**src/rtl/addr_reg_ctrl_if.sv**
```systemverilog
// addr_reg_ctrl_if
// Groups the corner/frame/ack inputs and the bank-write/batch outputs of the
// feature-point address write sequencer.
//   slave  : the sequencer itself (takes detector/matcher inputs, drives bank
//            write port and batch status)
//   master : the surrounding pipeline (detector, frame control, matcher)
// Signals:
//   cornerValid/cornerAddr : corner strobe and its pixel address
//   frameEnd               : one-cycle end-of-frame pulse
//   matchAck               : matcher has consumed the batch
//   refAddr/posAddr/posWe  : bank write port (data, slot, strobe)
//   posReaden/posCount     : batch valid and number of entries in it
//   dropCount              : saturating count of dropped corners
//   busy                   : sequencer is flushing or reporting
interface addr_reg_ctrl_if #(
    parameter int ADDR_W = 15,
    parameter int SLOT_W = 4,
    parameter int DROP_W = 8
) ();
    logic              cornerValid;
    logic [ADDR_W-1:0] cornerAddr;
    logic              frameEnd;
    logic              matchAck;
    logic [ADDR_W-1:0] refAddr;
    logic [SLOT_W-1:0] posAddr;
    logic              posWe;
    logic              posReaden;
    logic [SLOT_W:0]   posCount;
    logic [DROP_W-1:0] dropCount;
    logic              busy;

    modport slave (
        input  cornerValid, cornerAddr, frameEnd, matchAck,
        output refAddr, posAddr, posWe, posReaden, posCount, dropCount, busy
    );

    modport master (
        output cornerValid, cornerAddr, frameEnd, matchAck,
        input  refAddr, posAddr, posWe, posReaden, posCount, dropCount, busy
    );
endinterface

```
**src/rtl/addr_reg_ctrl.sv**
```systemverilog
// addr_reg_ctrl
// Write sequencer for the 16-entry feature-point address bank. Each accepted
// corner is written to the next free slot; a full bank or an end of frame with
// at least one entry releases the batch to the matcher, which holds until
// acknowledged. Corners arriving while a batch is pending are dropped and
// counted (saturating).
// Ports:
//   clk   : single clock, rising edge
//   rst_n : synchronous active-low reset
//   bus   : addr_reg_ctrl_if.slave (see interface header for signal list)
module addr_reg_ctrl #(
    parameter int ADDR_W = 15,
    parameter int SLOT_W = 4,
    parameter int DROP_W = 8
) (
    input  logic            clk,
    input  logic            rst_n,
    addr_reg_ctrl_if.slave  bus
);

    typedef enum logic [1:0] {
        COLLECT = 2'd0,
        FLUSH   = 2'd1,
        REPORT  = 2'd2
    } state_e;

    localparam logic [SLOT_W:0]   COUNT_FULL = {1'b1, {SLOT_W{1'b0}}};
    localparam logic [SLOT_W:0]   COUNT_ZERO = {(SLOT_W+1){1'b0}};
    localparam logic [SLOT_W:0]   COUNT_ONE  = {{SLOT_W{1'b0}}, 1'b1};
    localparam logic [DROP_W-1:0] DROP_MAX   = {DROP_W{1'b1}};
    localparam logic [DROP_W-1:0] DROP_ONE   = {{(DROP_W-1){1'b0}}, 1'b1};

    state_e            state_q,      state_d;
    logic [ADDR_W-1:0] ref_addr_q,   ref_addr_d;
    logic [SLOT_W-1:0] pos_addr_q,   pos_addr_d;
    logic              pos_we_q,     pos_we_d;
    logic              pos_readen_q, pos_readen_d;
    logic [SLOT_W:0]   pos_count_q,  pos_count_d;
    logic [DROP_W-1:0] drop_count_q, drop_count_d;
    logic              busy_q,       busy_d;

    // Next-state and output computation for the collect/flush/report sequence.
    always_comb begin
        state_d      = state_q;
        ref_addr_d   = ref_addr_q;
        pos_addr_d   = pos_addr_q;
        pos_we_d     = 1'b0;
        pos_readen_d = pos_readen_q;
        pos_count_d  = pos_count_q;
        drop_count_d = drop_count_q;

        case (state_q)
            COLLECT: begin
                if (bus.cornerValid) begin
                    ref_addr_d  = bus.cornerAddr;
                    pos_addr_d  = pos_count_q[SLOT_W-1:0];
                    pos_we_d    = 1'b1;
                    pos_count_d = pos_count_q + COUNT_ONE;
                end else begin
                    pos_count_d = pos_count_q;
                end
                // Decisions use the count after any same-cycle corner, so a
                // corner coinciding with frameEnd joins the batch.
                if (pos_count_d == COUNT_FULL) begin
                    state_d = FLUSH;
                end else if (bus.frameEnd && (pos_count_d != COUNT_ZERO)) begin
                    state_d = FLUSH;
                end else begin
                    state_d = COLLECT;
                end
            end
            FLUSH: begin
                // One settle cycle for the last bank write before release.
                pos_readen_d = 1'b1;
                state_d      = REPORT;
            end
            REPORT: begin
                if (bus.matchAck) begin
                    pos_readen_d = 1'b0;
                    pos_count_d  = COUNT_ZERO;
                    state_d      = COLLECT;
                end else begin
                    state_d = REPORT;
                end
            end
            default: begin
                pos_readen_d = 1'b0;
                pos_count_d  = COUNT_ZERO;
                state_d      = COLLECT;
            end
        endcase

        // Any corner seen outside COLLECT (including the ack cycle) is dropped.
        if (bus.cornerValid && (state_q != COLLECT) && (drop_count_q != DROP_MAX)) begin
            drop_count_d = drop_count_q + DROP_ONE;
        end else begin
            drop_count_d = drop_count_d;
        end

        busy_d = (state_d != COLLECT);
    end

    // State and output registers with synchronous active-low reset.
    always_ff @(posedge clk) begin
        if (!rst_n) begin
            state_q      <= COLLECT;
            ref_addr_q   <= {ADDR_W{1'b0}};
            pos_addr_q   <= {SLOT_W{1'b0}};
            pos_we_q     <= 1'b0;
            pos_readen_q <= 1'b0;
            pos_count_q  <= COUNT_ZERO;
            drop_count_q <= {DROP_W{1'b0}};
            busy_q       <= 1'b0;
        end else begin
            state_q      <= state_d;
            ref_addr_q   <= ref_addr_d;
            pos_addr_q   <= pos_addr_d;
            pos_we_q     <= pos_we_d;
            pos_readen_q <= pos_readen_d;
            pos_count_q  <= pos_count_d;
            drop_count_q <= drop_count_d;
            busy_q       <= busy_d;
        end
    end

    assign bus.refAddr   = ref_addr_q;
    assign bus.posAddr   = pos_addr_q;
    assign bus.posWe     = pos_we_q;
    assign bus.posReaden = pos_readen_q;
    assign bus.posCount  = pos_count_q;
    assign bus.dropCount = drop_count_q;
    assign bus.busy      = busy_q;

endmodule

```
**src/flat_wrapper.sv**
```systemverilog
// flat-port wrapper written by rule: the top's interface ports become plain ports
module addr_reg_ctrl_flat 
#(
    parameter int ADDR_W = 15,
    parameter int SLOT_W = 4,
    parameter int DROP_W = 8
)
  (clk, rst_n, bus_cornerValid, bus_cornerAddr, bus_frameEnd, bus_matchAck, bus_refAddr, bus_posAddr, bus_posWe, bus_posReaden, bus_posCount, bus_dropCount, bus_busy);
  addr_reg_ctrl_if #(.ADDR_W(ADDR_W), .SLOT_W(SLOT_W), .DROP_W(DROP_W)) bus_i ();
  input  logic clk;
  input  logic rst_n;
  input wire logic [$bits(bus_i.cornerValid)-1:0] bus_cornerValid;
  input wire logic [$bits(bus_i.cornerAddr)-1:0] bus_cornerAddr;
  input wire logic [$bits(bus_i.frameEnd)-1:0] bus_frameEnd;
  input wire logic [$bits(bus_i.matchAck)-1:0] bus_matchAck;
  output wire logic [$bits(bus_i.refAddr)-1:0] bus_refAddr;
  output wire logic [$bits(bus_i.posAddr)-1:0] bus_posAddr;
  output wire logic [$bits(bus_i.posWe)-1:0] bus_posWe;
  output wire logic [$bits(bus_i.posReaden)-1:0] bus_posReaden;
  output wire logic [$bits(bus_i.posCount)-1:0] bus_posCount;
  output wire logic [$bits(bus_i.dropCount)-1:0] bus_dropCount;
  output wire logic [$bits(bus_i.busy)-1:0] bus_busy;
  assign bus_i.cornerValid = bus_cornerValid;
  assign bus_i.cornerAddr = bus_cornerAddr;
  assign bus_i.frameEnd = bus_frameEnd;
  assign bus_i.matchAck = bus_matchAck;
  assign bus_refAddr = bus_i.refAddr;
  assign bus_posAddr = bus_i.posAddr;
  assign bus_posWe = bus_i.posWe;
  assign bus_posReaden = bus_i.posReaden;
  assign bus_posCount = bus_i.posCount;
  assign bus_dropCount = bus_i.dropCount;
  assign bus_busy = bus_i.busy;
  addr_reg_ctrl #(.ADDR_W(ADDR_W), .SLOT_W(SLOT_W), .DROP_W(DROP_W)) u_core (.clk(clk), .rst_n(rst_n), .bus(bus_i));
endmodule
```
**config.mk**
```make
export PLATFORM = asap7
export DESIGN_NAME = addr_reg_ctrl_flat
export DESIGN_NICKNAME = d
export VERILOG_FILES = /design/src/rtl/addr_reg_ctrl_if.sv /design/src/rtl/addr_reg_ctrl.sv /design/src/flat_wrapper.sv
export SDC_FILE = /design/constraint.sdc
export NUM_CORES = 1
export LEC_CHECK = 0
export ABC_AREA = 1
export BUFFER_PORTS_ARGS = -buffer_cell BUFx2_ASAP7_75t_R
export CAP_MARGIN = 20
export CORE_MARGIN = 2.5
export CORE_UTILIZATION = 48
export CORNER = TC
export DETAILED_ROUTE_END_ITERATION = 16
export PLACE_DENSITY = 0.86
export SLEW_MARGIN = 20
export SYNTH_ARGS = -nofsm -noshare
export SYNTH_HDL_FRONTEND = slang
export SYNTH_SLANG_ARGS = --single-unit
export TNS_END_PERCENT = 10
```
**constraint.sdc**
```tcl
# times in ps, capacitances in fF
create_clock -name clk -period 200 [get_ports clk]
set_input_delay 10 -clock clk [delete_from_list [all_inputs] [get_ports clk]]
set_output_delay 10 -clock clk [all_outputs]
set_load 0.5 [all_outputs]
```
==> results.ini, run 1 <==
[global_routing]
number_of_global_route_vias_before_repair=2025
globalRoute.totalOverflow=0
wire_length_of_the_first_global_routing_pass_um=965
total_routing_usage_gr_pct=5.009
pin_count_of_the_biggest_net_entering_global_routing=23

[floorplan]
die_extent_in_y_um=12.32
initial_standard_cell_utilization_of_the_core_pct=50.63
die_area_sq_um=151.8
std_cell_rows=26
core-area_sq_um=50.80
fp.dieW_um=12.32
io-pin-count=55

[flow_run]
max_cap_violations=0

[critical_path]
worst-endpoint-required_ps=242
kind_of_critical_path=flip-flop to flip-flop
worstPathArrival_ps=255
worstSetupEndpointType=flip-flop
start_kind=flip-flop
worstPathMaxFanout=3

[layout]
nets=334
final_layout_size_suffix_gt1_share_pct=63.81
insertedDiodeCount=0
area.growth.synth_to_final_pct=44.22
layout.cells.non_filler=367

[routing]
detail_route.vias_per_cell=5.507
detail_route.wl_per_cell_um=1.673
remaining_drcs=0
drt_pass1_iterations=3
vias=2021
drt_wl_total_um=614
drt_iter0_drc=54
ant_nets=0

[clock_tree]
cts.reportedPaths.clkPinSlew_ps=33
clk_sinks=37
ctsLongestPathBuffers=2
tritoncts=built
clock_tree.htree_level_count=2
root_buffer=BUFx2_ASAP7_75t_R
numCtsBuffers=5
worstSkewPairLatency_ps=52

[power_and_ir_drop]
clockPowerShare_pct=15.6
intPower_mw=0.4845
ir_drop_uv=5406
net-switching-power_mw=0.2242
p_leak_nw=36.66
share_comb_of_total_power_pct=42.0
swShare_pct=31.63
power.sequential.fraction_pct=42.4
power.density_cell_area_mw_per_mm2=19110

[sta]
report.final.setup_viol=10
grt_setup_unrepaired=yes
final-hold-violation-count=0
final_ws_setup_ps=-13.45
setup-tns-final_ps=-83.70
finalMaxSlewViolations=0
worst_pin_slew_ps=54.24
min_period_over_period_pct=106.7
worst_slew_margin_rel_pct=83.05
final_period_minus_worst_setup_slack_ps=213.4
clock-skew-final_ps=4.579
fmax_ghz=4.685

[place]
place.gp.congestion=0.5079
dp.final_hpwl_um=460.2
port_buffers=54
inst_count_dp=318

[synthesis]
synth_warnings=1
synth_area_per_cell_sq_um=0.1326
yosys-top-cells-area=DFFHQNx1_ASAP7_75t_R 42%, OA21x2_ASAP7_75t_R 15%, INVx1_ASAP7_75t_R 6.3%, XOR2x2_ASAP7_75t_R 5.0%, OAI21x1_ASAP7_75t_R 4.1%
post-synth-top-area-cell=DFFHQNx1_ASAP7_75t_R
synthesis.nets=214
synth_seq_area_share_pct=41.95
netlist_area_sq_um=25.72
synthesis.instances=194
synth_cell_types=26
netlist.area_leader.share_pct=41.95
yosys_register_bits=37

[run_status]
violations=setup timing
run_status=finished with violations

[worst_hold_path]
hp-class=input pin to flip-flop

## logic make-up (layout without fill, tap and decap cells)
kind of cell           Yosys count  after routing  share of synthesized area [%]
AO/OA/AOI/OAI                   65             65                          27.44
XOR/XNOR                         8              8                          4.989
buffers and inverters           51            172                          10.77
flip-flops                      37             37                          41.95
AND/OR/NAND/NOR                 33             33                          14.85
## routing by layer
| layer | track usage, % | share of wire, % | routed length, um | vias up |
|---|---|---|---|---|
| M1 | - | - | - | 851 |
| M2 | 10.03 | 37 | 229 | 1047 |
| M3 | 10.26 | 48 | 297 | 98 |
| M4 | 2.449 | 9.6 | 59 | 25 |
| M5 | 1.532 | 4.4 | 27 | 0 |
| M6 | 0 | 0 | 0 | 0 |
| M7 | 0 | 0 | 0 | - |
## final timing paths
path	startpoint	to	slack, ps	cells past startpoint
worst min-delay path	bus_matchAck	u_core.state_q[1]	5	4
worst min register to register	u_core.bus.dropCount[7]	u_core.bus.dropCount[6]	71	2
worst max-delay path	u_core.bus.posCount[1]	u_core.bus.busy	-13	6
worst max register to register	u_core.bus.posCount[1]	u_core.bus.busy	-13	6
## sequential cells by signal, summed over array words and instances, names as in the netlist
register	count
u_core.bus.busy	1
u_core.bus.posReaden	1
u_core.bus.posAddr	4
u_core.bus.posWe	1
u_core.bus.posCount	5
u_core.bus.dropCount	8
u_core.bus.refAddr	15
u_core.state_q	2
## stage by stage
step / hold slack, ps / instance area (sq um) / setup WS, ps / power (mW) / utilization [%]
6_report: 4.558 / 37.09 / -13.45 / 0.7087 / 73.02
5_1_grt: 3.630 / 37.09 / -21.63 / 0.7339 / 73.02
4_1_cts: 2.428 / 36.74 / -14.81 / 0.7049 / 72.33
3_5_place_dp: 36.83 / 32.92 / -22.48 / 0.5787 / 64.81
3_3_place_gp: 36.73 / 32.92 / -17.36 / 0.5755 / 64.81
2_1_floorplan: 17.49 / 25.72 / -30.35 / 0.4840 / -
## synth_stat cells (all sizes together)
cell	count
AOI22	1
NAND3	3
AND2	5
XOR2	8
BUF	7
DFFHQN	37
AO32	4
OA211	1
OA21	39
OAI21	9
AND3	3
AOI21	7
INV	44
NAND2	7
AO21	3
OA31	1
NOR3	2
NOR2	13
## power groups by stage
| stage | sequential [mW] | clock (mW) | combinational, mW |
|---|---|---|---|
| after floorplan | 0.312 | 0 | 0.172 |
| after global placement | 0.309 | 0 | 0.267 |
| after CTS | 0.299 | 0.114 | 0.292 |
| after global routing | 0.302 | 0.118 | 0.314 |
| after detailed placement | 0.310 | 0 | 0.269 |
| final | 0.300 | 0.111 | 0.298 |
## final cells by class
cell class                 count  area (sq um)
multi-input combinational    106         12.28
sequential                    37         10.80
clock buffer                   7        0.5540
inverter                      44         2.231
timing repair buffer         120         9.637
fill                         252         13.71
clock inverter                 1       0.07290
tap                           52         1.516
## critical path, stage by stage, from the launching register on
cell and delay, ps:
DFFHQNx1_ASAP7_75t_R 72, NOR3x2_ASAP7_75t_R 27, XOR2x2_ASAP7_75t_R 42, NOR2x2_ASAP7_75t_R 15, NAND2x1_ASAP7_75t_R 14, OAI21x1_ASAP7_75t_R 16, OAI21x1_ASAP7_75t_R 16
## timing repair
item                                   in CTS  in global routing
hold buffers                               36                  0
setup endpoints to repair                   9                 16
endpoints found under the hold margin      21                  0
setup buffers                               4                  1
resized for setup                           5                  9
pin swaps                                   3                  7
## cells in the final DEF, fill, tap and decap left out, drive strengths merged
cell type and n:
AOI21 7, OAI21 9, BUF 127, AND2 5, INV 45, OA211 1
AND3 3, OA21 39, XOR2 8, AOI22 1, NOR3 2, AO32 4
NAND2 7, NOR2 13, OA31 1, DFFHQN 37, AO21 3, NAND3 3
No activity file was read; power rests on OpenSTA's default activity.
==> inputs of run 2 (changes only) <==
--- a/config.mk
+++ b/config.mk
@@ -5,14 +5,13 @@
 export SDC_FILE = /design/constraint.sdc
 export NUM_CORES = 1
 export LEC_CHECK = 0
-export ABC_AREA = 1
 export BUFFER_PORTS_ARGS = -buffer_cell BUFx2_ASAP7_75t_R
 export CAP_MARGIN = 20
 export CORE_MARGIN = 2.5
-export CORE_UTILIZATION = 48
+export CORE_UTILIZATION = 47
 export CORNER = TC
 export DETAILED_ROUTE_END_ITERATION = 16
-export PLACE_DENSITY = 0.86
+export PLACE_DENSITY = 0.85
 export SLEW_MARGIN = 20
 export SYNTH_ARGS = -nofsm -noshare
 export SYNTH_HDL_FRONTEND = slang
==> results.ini, run 2 <==
[layout]
final_common_cell=BUFx2_ASAP7_75t_R
insertedDiodeCount=0
final_cell_mix=86 x BUFx2_ASAP7_75t_R, 39 x INVx1_ASAP7_75t_R, 37 x DFFHQNx1_ASAP7_75t_R
layout.cells.non_filler=355
final_layout_size_suffix_gt1_share_pct=54.43
final_design_area_no_fill_sq_um=34.92
number_of_flip_flops_under_the_largest_register_name=15
nets=326
area.growth.synth_to_final_pct=43.24

[sta]
grt_setup_unrepaired=yes
final_ws_setup_ps=-21.37
fmax_ghz=4.517
worst_pin_slew_ps=70.80
clock-skew-final_ps=5.165
setup-tns-final_ps=-61.75
final-hold-violation-count=0
worst_slew_margin_rel_pct=77.88
final_period_minus_worst_setup_slack_ps=221.4
finalMaxSlewViolations=0
min_period_over_period_pct=110.7
report.final.setup_viol=7

[synthesis]
post-synth-top-area-cell=DFFHQNx1_ASAP7_75t_R
yosys.cell_count.top_type=INVx1_ASAP7_75t_R
synth_async_sr_flop_share_pct=0
synth_warnings=1
netlist.area_leader.share_pct=44.26
synth_top_cells_by_count=39 x INVx1_ASAP7_75t_R, 37 x DFFHQNx1_ASAP7_75t_R, 23 x AO21x1_ASAP7_75t_R
synthesis.nets=214
synth_seq_area_share_pct=44.26
netlist_area_sq_um=24.38
yosys-top-cells-area=DFFHQNx1_ASAP7_75t_R 44%, OA211x2_ASAP7_75t_R 10%, AO21x1_ASAP7_75t_R 8.3%, INVx1_ASAP7_75t_R 7.0%, BUFx2_ASAP7_75t_R 3.6%
yosys_register_bits=37
synthesis.instances=194
synthFlopType=DFFHQNx1_ASAP7_75t_R
synth_cell_types=23
synth_area_per_cell_sq_um=0.1257

[routing]
m4RoutedLength_um=87
route.m3.wl_um=261
detail_route.vias_per_cell=6.000
drt_pass1_iterations=4
ant_nets=0
drt_wl_total_um=596
remaining_drcs=0
drt_iter0_drc=90
drt-m2-wl_um=220
detail_route.wl_per_cell_um=1.679
vias=2130

[critical_path]
worst_path_max_delay_cell=OR5x1_ASAP7_75t_R
kind_of_critical_path=flip-flop to flip-flop
r2r_setup_slack_ps=-21
critPathMaxStageDelay_ps=59
start_kind=flip-flop
reg2reg_from=u_core.bus.dropCount[0]
worstPathMaxFanout=4
crit_end=u_core.bus.dropCount[6]
r2r-end=u_core.bus.dropCount[6]
path_cells=OR4x1, OR5x1, NAND2x1, AND3x2
worst-endpoint-required_ps=243
worstSetupEndpointType=flip-flop
cell_count_of_the_worst_reg_to_reg_path=4
worstPathArrival_ps=264
setup.worst_path.start=u_core.bus.dropCount[0]

[power_and_ir_drop]
total_power_mw=0.6477
p_leak_nw=32.99
power.density_cell_area_mw_per_mm2=18550
ir_drop_uv=4303

[clock_tree]
worstSkewPairLatency_ps=52
ctsLongestPathBuffers=2
numCtsBuffers=5
tritoncts=built
root_buffer=BUFx2_ASAP7_75t_R
clk_sinks=37
cts.reportedPaths.clkPinSlew_ps=32
clock_tree.htree_level_count=2

[place]
place.gp.congestion=0.5036
inst_count_dp=316
preCtsSetupSlack_ps=-23.10
port_buffers=54
dp.final_hpwl_um=444
postPlaceCellArea_sq_um=31.70

[floorplan]
die_area_sq_um=148.9
io-pin-count=55
std_cell_rows=25
initial_standard_cell_utilization_of_the_core_pct=50.67
die_extent_in_y_um=12.20
fp.dieW_um=12.20
core-area_sq_um=48.11

[global_routing]
globalRoute.totalOverflow=0
number_of_global_route_vias_before_repair=1915
pin_count_of_the_biggest_net_entering_global_routing=33
wire_length_of_the_first_global_routing_pass_um=892
total_routing_usage_gr_pct=4.622

[worst_hold_path]
hp-class=input pin to flip-flop

[run_status]
run_status=finished with violations
violations=setup timing

[flow_run]
max_cap_violations=0

## run 2: cell type report
class                           instances  area [sq um]
Timing Repair Buffer                  118         9.404
Fill cell                             255         13.19
Tap cell                               50         1.458
Inverter                               40         1.779
Clock buffer                            6        0.5686
Sequential cell                        37         10.79
Multi-Input combinational cell        104         10.92
## run 2: repair_timing
item                                    CTS  global route
setup buffers                             1             2
hold buffers                             17            13
pin swaps                                 6             9
hold endpoints to repair                 17            13
resized for setup                         0             7
endpoints found under the setup margin    8            32
## run 2: worst max-delay path, delay by kind of cell, from the launching register on
family	cells	cell delay [ps]
and+or+nand+nor	4	154
DFF	1	59
## run 2: how the worst min path moves through the flow
stage                        from                      to  slack [ps]  cells after the start
3_3_place_gp    bus_cornerAddr[6]   u_core.bus.refAddr[6]          46                      2
3_5_place_dp    bus_cornerAddr[9]   u_core.bus.refAddr[9]          46                      2
2_1_floorplan  bus_cornerAddr[10]  u_core.bus.refAddr[10]          29                      1
5_1_grt        bus_cornerAddr[14]  u_core.bus.refAddr[14]         0.3                      3
4_1_cts         bus_cornerAddr[5]   u_core.bus.refAddr[5]           1                      3
6_report        bus_cornerAddr[7]   u_core.bus.refAddr[7]           3                      3
## run 2: logic make-up after synthesis
| group | after synthesis | synth area share [%] |
|---|---|---|
| AO/OA/AOI/OAI | 59 | 27.21 |
| XOR/XNOR | 1 | 0.6579 |
| buffers and inverters | 53 | 11.24 |
| flip-flops | 37 | 44.26 |
| AND/OR/NAND/NOR | 44 | 16.63 |
## run 2: layer usage
layer | up-vias | track usage, % | share of wire [%]
M6 | 0 | 0 | 0
M3 | 144 | 8.087 | 44
M2 | 1072 | 9.801 | 37
M4 | 34 | 3.351 | 15
M7 | - | 0 | 0
M1 | 880 | - | -
M5 | 0 | 1.492 | 4.5
## run 2: metrics by stage
step / hold slack [ps] / util [%]
final: 3.175 / 72.58
after global routing: 0.2746 / 72.58
after CTS: 1.304 / 69.82
after detailed placement: 45.96 / 65.88
after global placement: 45.73 / 65.88
after floorplan: 29.40 / -
## run 2: power breakdown
| group | switching (mW) | internal, mW |
|---|---|---|
| Combinational | 0.101 | 0.149 |
| Sequential | 0.0164 | 0.268 |
| Clock | 0.0668 | 0.0466 |
| Total | 0.184 | 0.463 |
==> inputs of run 3 (changes only) <==
--- a/config.mk
+++ b/config.mk
@@ -12,6 +12,7 @@
 export CORNER = TC
 export DETAILED_ROUTE_END_ITERATION = 16
 export PLACE_DENSITY = 0.85
+export SETUP_SLACK_MARGIN = 30.0
 export SLEW_MARGIN = 20
 export SYNTH_ARGS = -nofsm -noshare
 export SYNTH_HDL_FRONTEND = slang
==> results.ini, run 3 (synthesis gave the netlist of run 2 again) <==
[run_status]
run_status=finished with violations
violations=setup timing

[routing]
vias=2157
ant_nets=0
drt-m2-wl_um=226
route.m3.wl_um=291
remaining_drcs=0
drt_pass1_iterations=4
detail_route.vias_per_cell=6.093
m4RoutedLength_um=78
detail_route.wl_per_cell_um=1.760
drt_iter0_drc=42
drt_wl_total_um=623

[layout]
final_layout_size_suffix_gt1_share_pct=57.89
number_of_flip_flops_under_the_largest_register_name=15
nets=323
utilization_pct=74.03
insertedDiodeCount=0
final_common_cell=BUFx2_ASAP7_75t_R
final_cell_mix=78 x BUFx2_ASAP7_75t_R, 38 x BUFx3_ASAP7_75t_R, 37 x DFFHQNx1_ASAP7_75t_R
layout.cells.non_filler=354
area.growth.synth_to_final_pct=46.11

[sta]
grt_setup_unrepaired=yes
report.final.setup_viol=11
finalMaxSlewViolations=0
holdWs_ps=4.937
final-hold-violation-count=0
clock-skew-final_ps=5.079
min_period_over_period_pct=108.4
final_ws_setup_ps=-16.90
worst_slew_margin_rel_pct=77.80
worst_pin_slew_ps=71.04
final_period_minus_worst_setup_slack_ps=216.9
fmax_ghz=4.611

[floorplan]
fp.dieW_um=12.20
io-pin-count=55
core-area_sq_um=48.11
die_area_sq_um=148.9
std_cell_rows=25
die_extent_in_y_um=12.20
initial_standard_cell_utilization_of_the_core_pct=50.67

[critical_path]
cpLargestDelayFamily=simple AND/OR/NAND/NOR gates
kind_of_critical_path=flip-flop to flip-flop
worst_path_max_delay_cell=DFFHQNx1_ASAP7_75t_R
r2r_setup_slack_ps=-17
worstSetupEndpointType=flip-flop
path_cells=OR4x1, BUFx3, OR3x1, NAND2x1, AND3x1
reg2reg_from=u_core.bus.dropCount[0]
worstPathMaxFanout=4
critical_path.n_buffers_inverters=1
r2r-end=u_core.bus.dropCount[4]
cell_count_of_the_worst_reg_to_reg_path=5
worstPathArrival_ps=258
start_kind=flip-flop
critPathMaxStageDelay_ps=59
worst-endpoint-required_ps=241

[clock_tree]
clk_sinks=37
root_buffer=BUFx2_ASAP7_75t_R
clock_tree.htree_level_count=2
numCtsBuffers=5
tritoncts=built
ctsLongestPathBuffers=2
cts.reportedPaths.clkPinSlew_ps=38
worstSkewPairLatency_ps=53

[flow_run]
max_cap_violations=0

[place]
place.gp.congestion=0.5068
dp.final_hpwl_um=447.3
inst_count_dp=310
port_buffers=54

[global_routing]
pin_count_of_the_biggest_net_entering_global_routing=33
globalRoute.totalOverflow=0
wire_length_of_the_first_global_routing_pass_um=958
number_of_global_route_vias_before_repair=2025
total_routing_usage_gr_pct=4.873

[power_and_ir_drop]
power.density_cell_area_mw_per_mm2=20510
p_leak_nw=34.73
ir_drop_uv=5313

[worst_hold_path]
min_from=bus_cornerValid
hold-path-endpoint=u_core.bus.posWe
hp-class=input pin to flip-flop
cell_count_of_the_worst_hold_path=3

## run 3: cell types whose count changed in the layout (fill, tap and decap cells not counted), sizes merged
cell,before,now
BUF,124,123
## run 3: worst max-delay path by stage
| stage | depth (start not counted) | startpoint | slack, ps | to |
|---|---|---|---|---|
| final | 5 | u_core.bus.dropCount[0] | -17 | u_core.bus.dropCount[4] |
| after CTS | 4 | u_core.bus.dropCount[3] | -20 | u_core.bus.dropCount[6] |
| after floorplan | 4 | u_core.bus.dropCount[0] | -37 | u_core.bus.dropCount[6] |
| after global placement | 4 | u_core.bus.dropCount[0] | -20 | u_core.bus.dropCount[6] |
| after global routing | 5 | u_core.bus.dropCount[0] | -22 | u_core.bus.dropCount[4] |
| after detailed placement | 4 | u_core.bus.dropCount[0] | -23 | u_core.bus.dropCount[6] |
## run 3: what timing repair did
action,in CTS,in global routing
endpoints found under the setup margin,47,49
endpoints found under the hold margin,16,2
pin swaps,12,28
setup buffers,2,3
hold buffers,29,2
gates resized for setup,24,6
## run 3: routing by layer
layer	GRT usage [%]	vias up	share of wire, %
M6	0	0	0
M2	9.413	1127	36
M5	1.601	0	4.3
M7	0	-	0
M4	3.032	31	13
M3	9.685	123	47
M1	-	876	-
## run 3: layout make-up
class / count / area [sq um]
Inverter: 40 / 1.954
Timing Repair Buffer: 115 / 9.229
Multi-Input combinational cell: 104 / 10.98
Sequential cell: 37 / 10.79
Clock buffer: 8 / 1.210
Fill cell: 248 / 12.50
Tap cell: 50 / 1.458
## run 3: through the flow
stage                     TNS (ps)  cell area, sq um  power, mW  worst slack, ps
after floorplan             -253.1             24.38     0.4309           -37.08
after global placement      -71.21             31.11     0.5104           -20.08
after detailed placement    -110.4             31.11     0.5125           -22.76
after CTS                   -77.93             35.04     0.7186           -19.61
after global routing        -150.3             35.62     0.7525           -21.57
final                       -78.22             35.62     0.7307           -16.90
## run 3: worst min-delay path, stage by stage
cell and delay, ps:
BUFx2_ASAP7_75t_R 22, BUFx3_ASAP7_75t_R 25, AND2x2_ASAP7_75t_R 21
## run 3: where the power goes
group          internal (mW)  switching, mW  total, mW  leakage, nW
clock network          0.117         0.0781      0.195         1.67
logic                  0.148         0.0998      0.248         24.8
registers              0.268         0.0199      0.288         8.30
total                  0.533          0.198      0.731         34.7
